## config.mk

```make
export PLATFORM = asap7
export DESIGN_NAME = regfile_arbiter_flat
export DESIGN_NICKNAME = d
export VERILOG_FILES = /design/src/rtl/regfile_arbiter_if.sv /design/src/rtl/regfile_arbiter.sv /design/src/flat_wrapper.sv
export SDC_FILE = /design/constraint.sdc
export NUM_CORES = 1
export LEC_CHECK = 0
export BUFFER_PORTS_ARGS = -buffer_cell BUFx4_ASAP7_75t_R
export CAP_MARGIN = 0
export CORE_MARGIN = 2.5
export CORE_UTILIZATION = 45
export CORNER = WC
export DETAILED_ROUTE_END_ITERATION = 10
export GPL_ROUTABILITY_DRIVEN = 0
export PLACE_DENSITY = 0.77
export SKIP_CTS_REPAIR_TIMING = 1
export SLEW_MARGIN = 20
export SYNTH_ARGS = -nofsm -noshare
export SYNTH_HDL_FRONTEND = slang
export SYNTH_SLANG_ARGS = --single-unit
```

## constraint.sdc

```tcl
# times in ps, capacitances in fF
create_clock -name clk -period 470 [get_ports clk]
set_input_delay 23.5 -clock clk [delete_from_list [all_inputs] [get_ports clk]]
set_output_delay 23.5 -clock clk [all_outputs]
set_load 2 [all_outputs]
```

## src/rtl/regfile_arbiter_if.sv

```systemverilog
// regfile_arbiter_if: debug/host access port of the register-file arbiter
interface regfile_arbiter_if;
  logic        req;
  logic        we;
  logic [3:0]  adr;
  logic [31:0] wdata;
  logic        ack;
  logic [31:0] rdata;
  modport master (output req, we, adr, wdata, input ack, rdata);
  modport slave (input req, we, adr, wdata, output ack, rdata);
endinterface

```

## src/rtl/regfile_arbiter.sv

```systemverilog
// regfile_arbiter: shares the register file between the core pipeline and a debug port
module regfile_arbiter #(
  parameter int MAX_WAIT = 15
) (
  input  logic             clk,
  input  logic             reset,
  input  logic             core_busy,
  input  logic             core_regwrite,
  input  logic [3:0]       core_rdadr,
  input  logic [31:0]      core_rd,
  input  logic [3:0]       core_rs1adr,
  input  logic [3:0]       core_rs2adr,
  output logic             core_hold,
  regfile_arbiter_if.slave dbg,
  output logic             rf_regwrite,
  output logic [3:0]       rf_rdadr,
  output logic [31:0]      rf_rd,
  output logic [3:0]       rf_rs1adr,
  output logic [3:0]       rf_rs2adr,
  input  logic [31:0]      rf_rs1
);
  localparam int WW = MAX_WAIT > 0 ? $clog2(MAX_WAIT + 1) : 1;
  typedef enum logic [2:0] {IDLE, WRITE, READ, RCAP, DONE} state_t;
  state_t        state_q, state_d;
  logic [3:0]    adr_q, adr_d;
  logic [31:0]   wdata_q, wdata_d;
  logic [31:0]   rdata_q, rdata_d;
  logic [WW-1:0] wait_q, wait_d;
  logic          grant;
  always_comb begin
    grant = state_q == IDLE && dbg.req && (!core_busy || wait_q == WW'(MAX_WAIT));
    state_d = IDLE;
    case (state_q)
      IDLE:    state_d = grant ? (dbg.we ? WRITE : READ) : IDLE;
      WRITE:   state_d = DONE;
      READ:    state_d = RCAP;
      RCAP:    state_d = DONE;
      default: state_d = IDLE;
    endcase
    wait_d = (!dbg.req || grant) ? '0
           : (state_q == IDLE && core_busy && wait_q != WW'(MAX_WAIT)) ? wait_q + WW'(1)
           : wait_q;
    adr_d = grant ? dbg.adr : adr_q;
    wdata_d = grant ? dbg.wdata : wdata_q;
    rdata_d = state_q == RCAP ? rf_rs1 : rdata_q;
    core_hold = state_q inside {WRITE, READ, RCAP};
    rf_regwrite = state_q == WRITE || (!core_hold && core_regwrite);
    rf_rdadr = state_q == WRITE ? adr_q : core_rdadr;
    rf_rd = state_q == WRITE ? wdata_q : core_rd;
    rf_rs1adr = (state_q == READ || state_q == RCAP) ? adr_q : core_rs1adr;
    rf_rs2adr = core_rs2adr;
    dbg.ack = state_q == DONE;
    dbg.rdata = rdata_q;
  end
  always_ff @(posedge clk) begin
    if (reset) begin
      state_q <= IDLE;
      wait_q <= '0;
      adr_q <= '0;
      wdata_q <= '0;
      rdata_q <= '0;
    end else begin
      state_q <= state_d;
      wait_q <= wait_d;
      adr_q <= adr_d;
      wdata_q <= wdata_d;
      rdata_q <= rdata_d;
    end
  end
endmodule

```

## src/flat_wrapper.sv

```systemverilog
// flat-port wrapper written by rule: the top's interface ports become plain ports
module regfile_arbiter_flat 
#(
  parameter int MAX_WAIT = 15
)
  (clk, reset, core_busy, core_regwrite, core_rdadr, core_rd, core_rs1adr, core_rs2adr, core_hold, rf_regwrite, rf_rdadr, rf_rd, rf_rs1adr, rf_rs2adr, rf_rs1, dbg_req, dbg_we, dbg_adr, dbg_wdata, dbg_ack, dbg_rdata);
  regfile_arbiter_if dbg_i ();
  input  logic clk;
  input  logic reset;
  input  logic core_busy;
  input  logic core_regwrite;
  input  logic [3:0] core_rdadr;
  input  logic [31:0] core_rd;
  input  logic [3:0] core_rs1adr;
  input  logic [3:0] core_rs2adr;
  output logic core_hold;
  output logic rf_regwrite;
  output logic [3:0] rf_rdadr;
  output logic [31:0] rf_rd;
  output logic [3:0] rf_rs1adr;
  output logic [3:0] rf_rs2adr;
  input  logic [31:0] rf_rs1;
  input wire logic [$bits(dbg_i.req)-1:0] dbg_req;
  input wire logic [$bits(dbg_i.we)-1:0] dbg_we;
  input wire logic [$bits(dbg_i.adr)-1:0] dbg_adr;
  input wire logic [$bits(dbg_i.wdata)-1:0] dbg_wdata;
  output wire logic [$bits(dbg_i.ack)-1:0] dbg_ack;
  output wire logic [$bits(dbg_i.rdata)-1:0] dbg_rdata;
  assign dbg_i.req = dbg_req;
  assign dbg_i.we = dbg_we;
  assign dbg_i.adr = dbg_adr;
  assign dbg_i.wdata = dbg_wdata;
  assign dbg_ack = dbg_i.ack;
  assign dbg_rdata = dbg_i.rdata;
  regfile_arbiter #(.MAX_WAIT(MAX_WAIT)) u_core (.clk(clk), .reset(reset), .core_busy(core_busy), .core_regwrite(core_regwrite), .core_rdadr(core_rdadr), .core_rd(core_rd), .core_rs1adr(core_rs1adr), .core_rs2adr(core_rs2adr), .core_hold(core_hold), .dbg(dbg_i), .rf_regwrite(rf_regwrite), .rf_rdadr(rf_rdadr), .rf_rd(rf_rd), .rf_rs1adr(rf_rs1adr), .rf_rs2adr(rf_rs2adr), .rf_rs1(rf_rs1));
endmodule
```

After elaboration in Yosys (flattened, before gate mapping):

Index checks and enable logic that the tools add are counted.

* reductions and logical operators: 16
* add/subtract/negate cells: 1
* $lt $le $gt $ge: 0
* equality and inequality tests: 6
* bitwise logic cells: 0
* multiply operators: 0
* muxes and demuxes: 6
* shifts and indexed selects: 0
* divide/modulo/power cells: 0

Operators with widths (count)
* 2-to-1 mux 32 bit: 1
* one-hot mux 3 bit (3 select lines): 1
* 2-to-1 mux 4 bit: 2
* equality test 3 x 2 -> 1 bit, second input constant: 2
* logical AND 1 bit: 5
* adder 4 x 1 -> 4 bit, second input constant: 1
* equality test 4 bit, second input constant: 1
* logical OR 1 bit: 4
* != test 4 bit, second input constant: 1
* OR reduction 2 bit: 2
* equality test 3 x 1 -> 1 bit, second input constant: 1
* equality test 3 bit, second input constant: 1
* logical NOT 1 bit: 3
* logical NOT 3 bit: 1
* 2-to-1 mux 3 bit: 1
* nonzero test 3 bit: 1
* 2-to-1 mux 2 bit: 1

* flip-flop bits (word level): 75
* output and inout bits: 79
* latch bits: 0
* logic and storage cells: 34
* memory bits (read-only): 0
* memories: 0
* memory bits (writable): 0

Longest topological paths before layout:

Gate-level depths: netlist of the first run.

* word-level depth: 5
* mapped depth: 6
* mapped depth without buffers: 3

Worst setup path before layout of the first run:

OpenSTA, ideal clock, no wires.

* path type: reg2reg
* from: reg u_core.state_q[2]
* to: reg u_core.rdata_q[25] (netlist: u_core.dbg.rdata[25])
* clock period less this slack: 344.1 ps
* library setup time: 8.5 ps
* path buffers: 2
* path slack: 125.9 ps
* data arrival time: 335.7 ps
* cell stages (with the launch flop): 6
* path through: DFFHQNx1 > INVx2 > BUFx2 > OR4x1 > OA211x2 > BUFx2

* longest elaborated chain between the ends: 1

RTL lines
* from (decl): RTL line regfile_arbiter.sv:24 `state_t state_q, state_d;`
* from (signal assigned): RTL line regfile_arbiter.sv:63 `state_q <= state_d;`
* equality test 3 x 2 -> 1 bit: RTL line regfile_arbiter.sv:45 `rdata_d = state_q == RCAP ? rf_rs1 : rdata_q;`
* to (signal assigned): RTL line regfile_arbiter.sv:67 `rdata_q <= rdata_d;`
* to (decl): RTL line regfile_arbiter.sv:27 `logic [31:0] rdata_q, rdata_d;`

Every way passes these cells.
A chain may end at the register's enable or synchronous reset.

Worst setup path after layout of the first run:

* from: reg u_core.state_q[0]
* to: out core_hold

* longest elaborated chain between the ends: 2

RTL lines
* equality test 3 x 1 -> 1 bit or equality test 3 x 2 -> 1 bit (tied branches): RTL line regfile_arbiter.sv:46 `core_hold = state_q inside {WRITE, READ, RCAP};`
* nonzero test 3 bit (*): RTL line regfile_arbiter.sv:46
* to (decl): RTL line flat_wrapper.sv:16 `output logic core_hold;`

Every way passes the cells marked *; elsewhere a longest branch is shown, timed or not.

==> results of run 1 <==
[metrics by stage]
step,instances,utilization (%),hold WS [ps]
6_report,760,60.1,8.42
5_1_grt,760,60.1,1.90
4_1_cts,743,59.0,-29.5
3_5_place_dp,727,57.7,47.0
3_3_place_gp,727,57.7,47.0
2_1_floorplan,529,-,41.0
[where the power goes]
part           internal [mW]  switching (mW)
Combinational         0.0495          0.0413
Sequential             0.159         0.00483
Clock                 0.0555          0.0480
Total                  0.264          0.0941
[cells in the final DEF, fill, tap and decap left out, types with 2 or more instances in the layout]
cell / n
BUFx4: 197
INVx1: 111
DFFHQNx1: 72
AND3x1: 43
AO21x1: 42
AND4x1: 37
AOI221x1: 37
OR4x1: 34
OA211x2: 32
BUFx2: 24
BUFx6f: 8
AND2x2: 5
OA21x2: 5
INVx2: 3
OR3x1: 3
NAND2x1: 3
BUFx10: 3
OAI21x1: 2
AND5x1: 2
DFFHQNx2: 2
[worst reg2reg max path, stage delays in order (launching register included)]
cell	delay, ps
DFFHQNx2	107
BUFx6f	36
BUFx2	29
AND3x1	87
BUFx6f	67
AND3x1	56
AOI221x1	27
[state kept, by name, indices dropped and copies added, names as in the netlist]
name	flops
u_core.dbg.rdata	32
u_core.state_q	3
u_core.adr_q	4
u_core.wdata_q	32
u_core.wait_q	4
[layout make-up]
cell class	count	area share, %
multi-input cells	250	35.0
inverters	114	6.12
clock buffers	16	2.27
well taps	86	3.05
repair buffers	219	26.9
flip-flops and latches	75	26.7
[per-layer routing]
layer	wire length (microns)	share of wire [%]	global-route usage (%)	up-vias
M1	-	-	-	2089
M2	584	32	12.9	2670
M3	784	42	13.7	349
M4	183	9.9	3.67	178
M5	298	16	7.48	0
M6	0	0	0	0
M7	0	0	0	-
[final timing paths]
check                          from                 end  slack, ps  cells past startpoint
hold / removal         dbg_wdata[3]   u_core.wdata_q[3]          8                      4
hold reg to reg    u_core.wait_q[3]    u_core.wait_q[3]         85                      1
setup / recovery  u_core.state_q[0]           core_hold          9                      7
setup reg to reg  u_core.state_q[0]  u_core.wdata_q[12]         52                      6
[cell families (layout without fill, tap and decap cells)]
group | after synthesis | in the layout | synth area share [%]
AOI/OAI and AO/OA | 119 | 119 | 25.3
buffers and inverters | 204 | 349 | 19.7
DFF | 75 | 75 | 34.7
and+or+nand+nor | 131 | 131 | 20.4
==> out/results.tsv, run 1 <==
stage	metric	value	unit
synthesis	post-synth-top-count-cell	INVx1	
cts	cts_tree	done	
cells_and_area	seqCellArea	21.9	sq um
cts	path_clk_slew	35	ps
drt	drt_iter0_drc	125	
synthesis	synthCells	529	
die	core	137	sq um
cells_and_area	syn2layout_area_growth	30.3	%
drt	wl	1.85	mm
timing	fin_setup_tns	0	ps
timing	hold_violations	0	
worst_setup_path	critPathRequiredTime	447	ps
synthesis	synthFlopType	DFFHQNx1	
synthesis	ys_seq_area_share	34.7	%
worst_setup_path	cp_top_family	buffers and inverters	
worst_setup_path	crit_buf_inv	5	
cells_and_area	layout-drive-gt1-share	42.4	%
worst_setup_path	crit_arrival	438	ps
timing	period_minus_slack	461	ps
placement	pre_cts_ws	61.7	ps
die	fp.dieW	16.8	microns
die	rows	43	
placement	placedInstanceArea	78.8	sq um
synthesis	synth_top_area_share	34.7	%
drt	drc_errors	0	
global_route	grt_pass1_wl	2.70	mm
cts	cts_max_level	3	
pwr	power_density	4370	nW/um^2
pwr	finalPower	0.359	mW
die	ios	197	
synthesis	synth.cell_area	63.1	sq um
die	start_util	46.2	%
placement	hpwlAfterDp	1.42	mm
min_path	holdCritPathClass	input port to flop	
timing	period_share	98.1	%
timing	setup_viol	0	
die	die_area	284	sq um
timing	final.setup.worst_slack	8.95	ps
cts	clock-sinks	75	
cts	clock_latency	92	ps
drt	wl_per_cell	2.44	microns
synthesis	ys_types	24	
synthesis	synth_common_cells	111 x INVx1, 75 x DFFHQNx1, 72 x BUFx2, 43 x AND3x1, 42 x AO21x1	
worst_setup_path	slowest_stage	DFFHQNx2	
timing	slew_headroom	42.9	%
global_route	grt_pass1_vias	5007	
synthesis	synthTopCellsByArea	DFFHQNx1 35%, AOI221x1 12%, BUFx2 8.3%	
synthesis	synth_top_cell_by_area	DFFHQNx1	
global_route	grt_max_degree	43	
global_route	track_usage	7.58	%
worst_setup_path	cp-start-kind	flop	
synthesis	yosys_warnings	1	
cts	clk_path_buf_depth	2	
drt	first_pass_iters	3	
status	outcome	finished clean	
cells_and_area	design_area	82.2	sq um
drt	vias	5286	
cells_and_area	nFillCells	747	
drt	ant_nets	0	
worst_setup_path	worstPathCellList	BUFx2 > BUFx2 > BUFx2 > BUFx2 > NAND2x1 > AND2x2 > BUFx4	
pwr	vdd_drop_max	1.92	mV
worst_setup_path	path_class	flop to output port	
worst_setup_path	cpMostUsedCell	BUFx2	
synthesis	synth_nets	647	
worst_setup_path	end_kind	output port	
timing	worst_slew_pin_slew	183	ps
timing	rsz0062_at_grt	true	
synthesis	avgSynthCellArea	0.119	sq um
die	die_h	16.8	microns
worst_setup_path	max_stage_delay	117	ps
cts	cts_buffers	9	
timing	slew_violations	0	
synthesis	async_flop_share	0	%
worst_setup_path	worstPathMaxFanout	5	
cells_and_area	fin_nets	787	
flow_run	maxCapViolations	0	
pwr	p_leak	1100	nW
synthesis	synth_seq_cells	75	
timing	fin_skew	6.52	ps
cells_and_area	n_antenna_cell	0	
global_route	grt-ovfl-total	0	
timing	fmax	2.17	GHz
drt	via_per_inst	6.96	
cells_and_area	multi_input_area	28.8	sq um
cts	cts-root-buf	BUFx4	
placement	io_buffer_count	188	
(Power assumes the default switching activity.)
==> run 2, diff against run 1 <==
- CTS_BUF_LIST: not set -> BUFx8_ASAP7_75t_R BUFx16f_ASAP7_75t_R
==> out/results.tsv, run 2 (synthesis results as in run 1) <==
stage	metric	value	unit	change
drt	drc_errors	0		unchanged
pwr	swShare	26.4	%	+0.15 points
timing	slew_violations	0		unchanged
worst_setup_path	end_kind	output port		
drt	drt_iter0_drc	134		+7.2%
global_route	grt_pass1_vias	5015		+0.16%
global_route	grt-ovfl-total	0		unchanged
status	outcome	finished clean		
timing	fin_skew	4.38	ps	-2.14 ps
cells_and_area	n_antenna_cell	0		unchanged
placement	hpwlAfterDp	1.42	mm	unchanged
die	rows	43		unchanged
worst_setup_path	max_stage_delay	111	ps	-6 ps
worst_setup_path	path_class	flop to output port		
cts	clock-sinks	75		unchanged
pwr	power.switching	0.0959	mW	+1.9%
pwr	intPower	0.267	mW	+1.1%
pwr	power_frac_seq	45.3	%	-0.3 points
die	fp.dieW	16.8	microns	unchanged
cells_and_area	layout-drive-gt1-share	41.5	%	-0.97 points
die	die_area	284	sq um	unchanged
cells_and_area	finalNonFillerCells	754		-0.79%
worst_setup_path	critPathRequiredTime	447	ps	about the same
drt	wl	1.84	mm	-0.38%
timing	final.setup.worst_slack	13.5	ps	+4.55 ps
drt	wl_per_cell	2.45	microns	+0.41%
cts	cts_max_level	3		unchanged
timing	setup_viol	0		unchanged
timing	period_minus_slack	457	ps	-4.55 ps
die	die_h	16.8	microns	unchanged
worst_setup_path	cp-start-kind	flop		
pwr	power_density	4450	nW/um^2	+1.8%
cts	cts-root-buf	BUFx8		
timing	period_share	97.1	%	-0.97 points
global_route	grt_max_degree	43		unchanged
pwr	p_leak	1090	nW	-1.0%
timing	rsz0062_at_grt	false		
pwr	clkPwrFrac	29.8	%	+1.0 points
cts	clk_path_buf_depth	2		unchanged
placement	dp_cells	727		unchanged
pwr	vdd_drop_max	1.89	mV	-1.9%
cts	path_clk_slew	23	ps	-12 ps
drt	first_pass_iters	3		unchanged
cts	clock_latency	75	ps	-16 ps
flow_run	maxCapViolations	0		unchanged
cts	cts_tree	done		
die	ios	197		unchanged
timing	fin_setup_tns	0	ps	unchanged
global_route	track_usage	7.52	%	-0.060 points
global_route	grt_pass1_wl	2.69	mm	-0.37%
drt	ant_nets	0		unchanged
min_path	holdCritPathClass	input port to flop		
cells_and_area	mostFrequentLayoutCell	BUFx4		
worst_setup_path	worstPathMaxFanout	21		+16
timing	fmax	2.19	GHz	+1.0%
pwr	combPwrFrac	24.9	%	-0.7 points
placement	pre_cts_ws	61.7	ps	unchanged
cells_and_area	fin_nets	781		-0.76%
worst_setup_path	worstPathCellList	BUFx2 > OR3x1 > BUFx3 > AO21x1 > BUFx4		
drt	vias	5276		-0.19%
worst_setup_path	crit_arrival	433	ps	-5 ps
timing	worst_slew_pin_slew	185	ps	+2.78 ps
pwr	finalPower	0.364	mW	+1.3%
die	start_util	46.2	%	unchanged
timing	hold_slack	15.7	ps	+7.30 ps
timing	hold_violations	0		unchanged
timing	slew_headroom	42.1	%	-0.87 points
cts	cts_buffers	9		unchanged
placement	io_buffer_count	188		unchanged
cells_and_area	layout_common_cells	189 x BUFx4, 114 x INVx1, 72 x DFFHQNx1		
cells_and_area	syn2layout_area_growth	29.6	%	
worst_setup_path	slowest_stage	DFFHQNx2		
die	core	137	sq um	unchanged
drt	via_per_inst	7.00		+0.61%
run 2: changes by cell type in the layout (fill, tap and decap cells not counted), moves of 2 or more:
cell / change
BUFx6f: -3
BUFx2: -8
INVx2: +3
BUFx10: -3
BUFx4: -8
BUFx8: +10
BUFx3: +2
INVx1: +3
run 2: final timing paths:
check / from / slack (ps) / end / cells after the start
setup / recovery: u_core.state_q[0] / 13 / rf_rd[31] / 5
hold / removal: reset / 16 / u_core.wdata_q[9] / 2
setup reg to reg: u_core.state_q[0] / 74 / u_core.wdata_q[8] / 5
hold reg to reg: u_core.wait_q[3] / 86 / u_core.wait_q[3] / 1
run 2: per-layer routing:
metal	vias to the layer above	part of all wire (%)	global-route usage (%)	wire [microns]
M5	0	16	7.21	295
M3	349	42	13.7	774
M4	176	11	3.58	200
M2	2674	31	12.9	574
M1	2077	-	-	-
M6	0	0	0	0
M7	-	0	0	0
run 2: worst max-delay path, delay by kind of cell, from the launching register on:
family / cells / cell delay [ps]
DFF: 1 / 111
AOI/OAI and AO/OA: 1 / 42
and+or+nand+nor: 1 / 54
buffers and inverters: 3 / 146
run 2: cell type report:
cell class              instances  area, sq um
fillers                       749         54.9
multi-input cells             250         28.8
flip-flops and latches         75         21.9
repair buffers                213         21.4
inverters                     114         5.03
well taps                      86         2.51
clock buffers                  10         1.75
clock inverters                 6        0.306
run 2: power by group through the flow:
stage	registers [mW]	clock network (mW)	logic, mW
floorplan	0.168	0	0.0564
CTS	0.165	0.110	0.0887
detailed placement	0.170	0	0.0885
global route	0.165	0.115	0.0948
finish	0.165	0.109	0.0904
global placement	0.170	0	0.0876
run 2: metrics by stage:
step	util [%]	instance area, sq um
floorplan	-	63.1
global placement	57.7	78.8
detailed placement	57.7	78.8
CTS	59.2	80.9
global route	59.8	81.8
finish	59.8	81.8
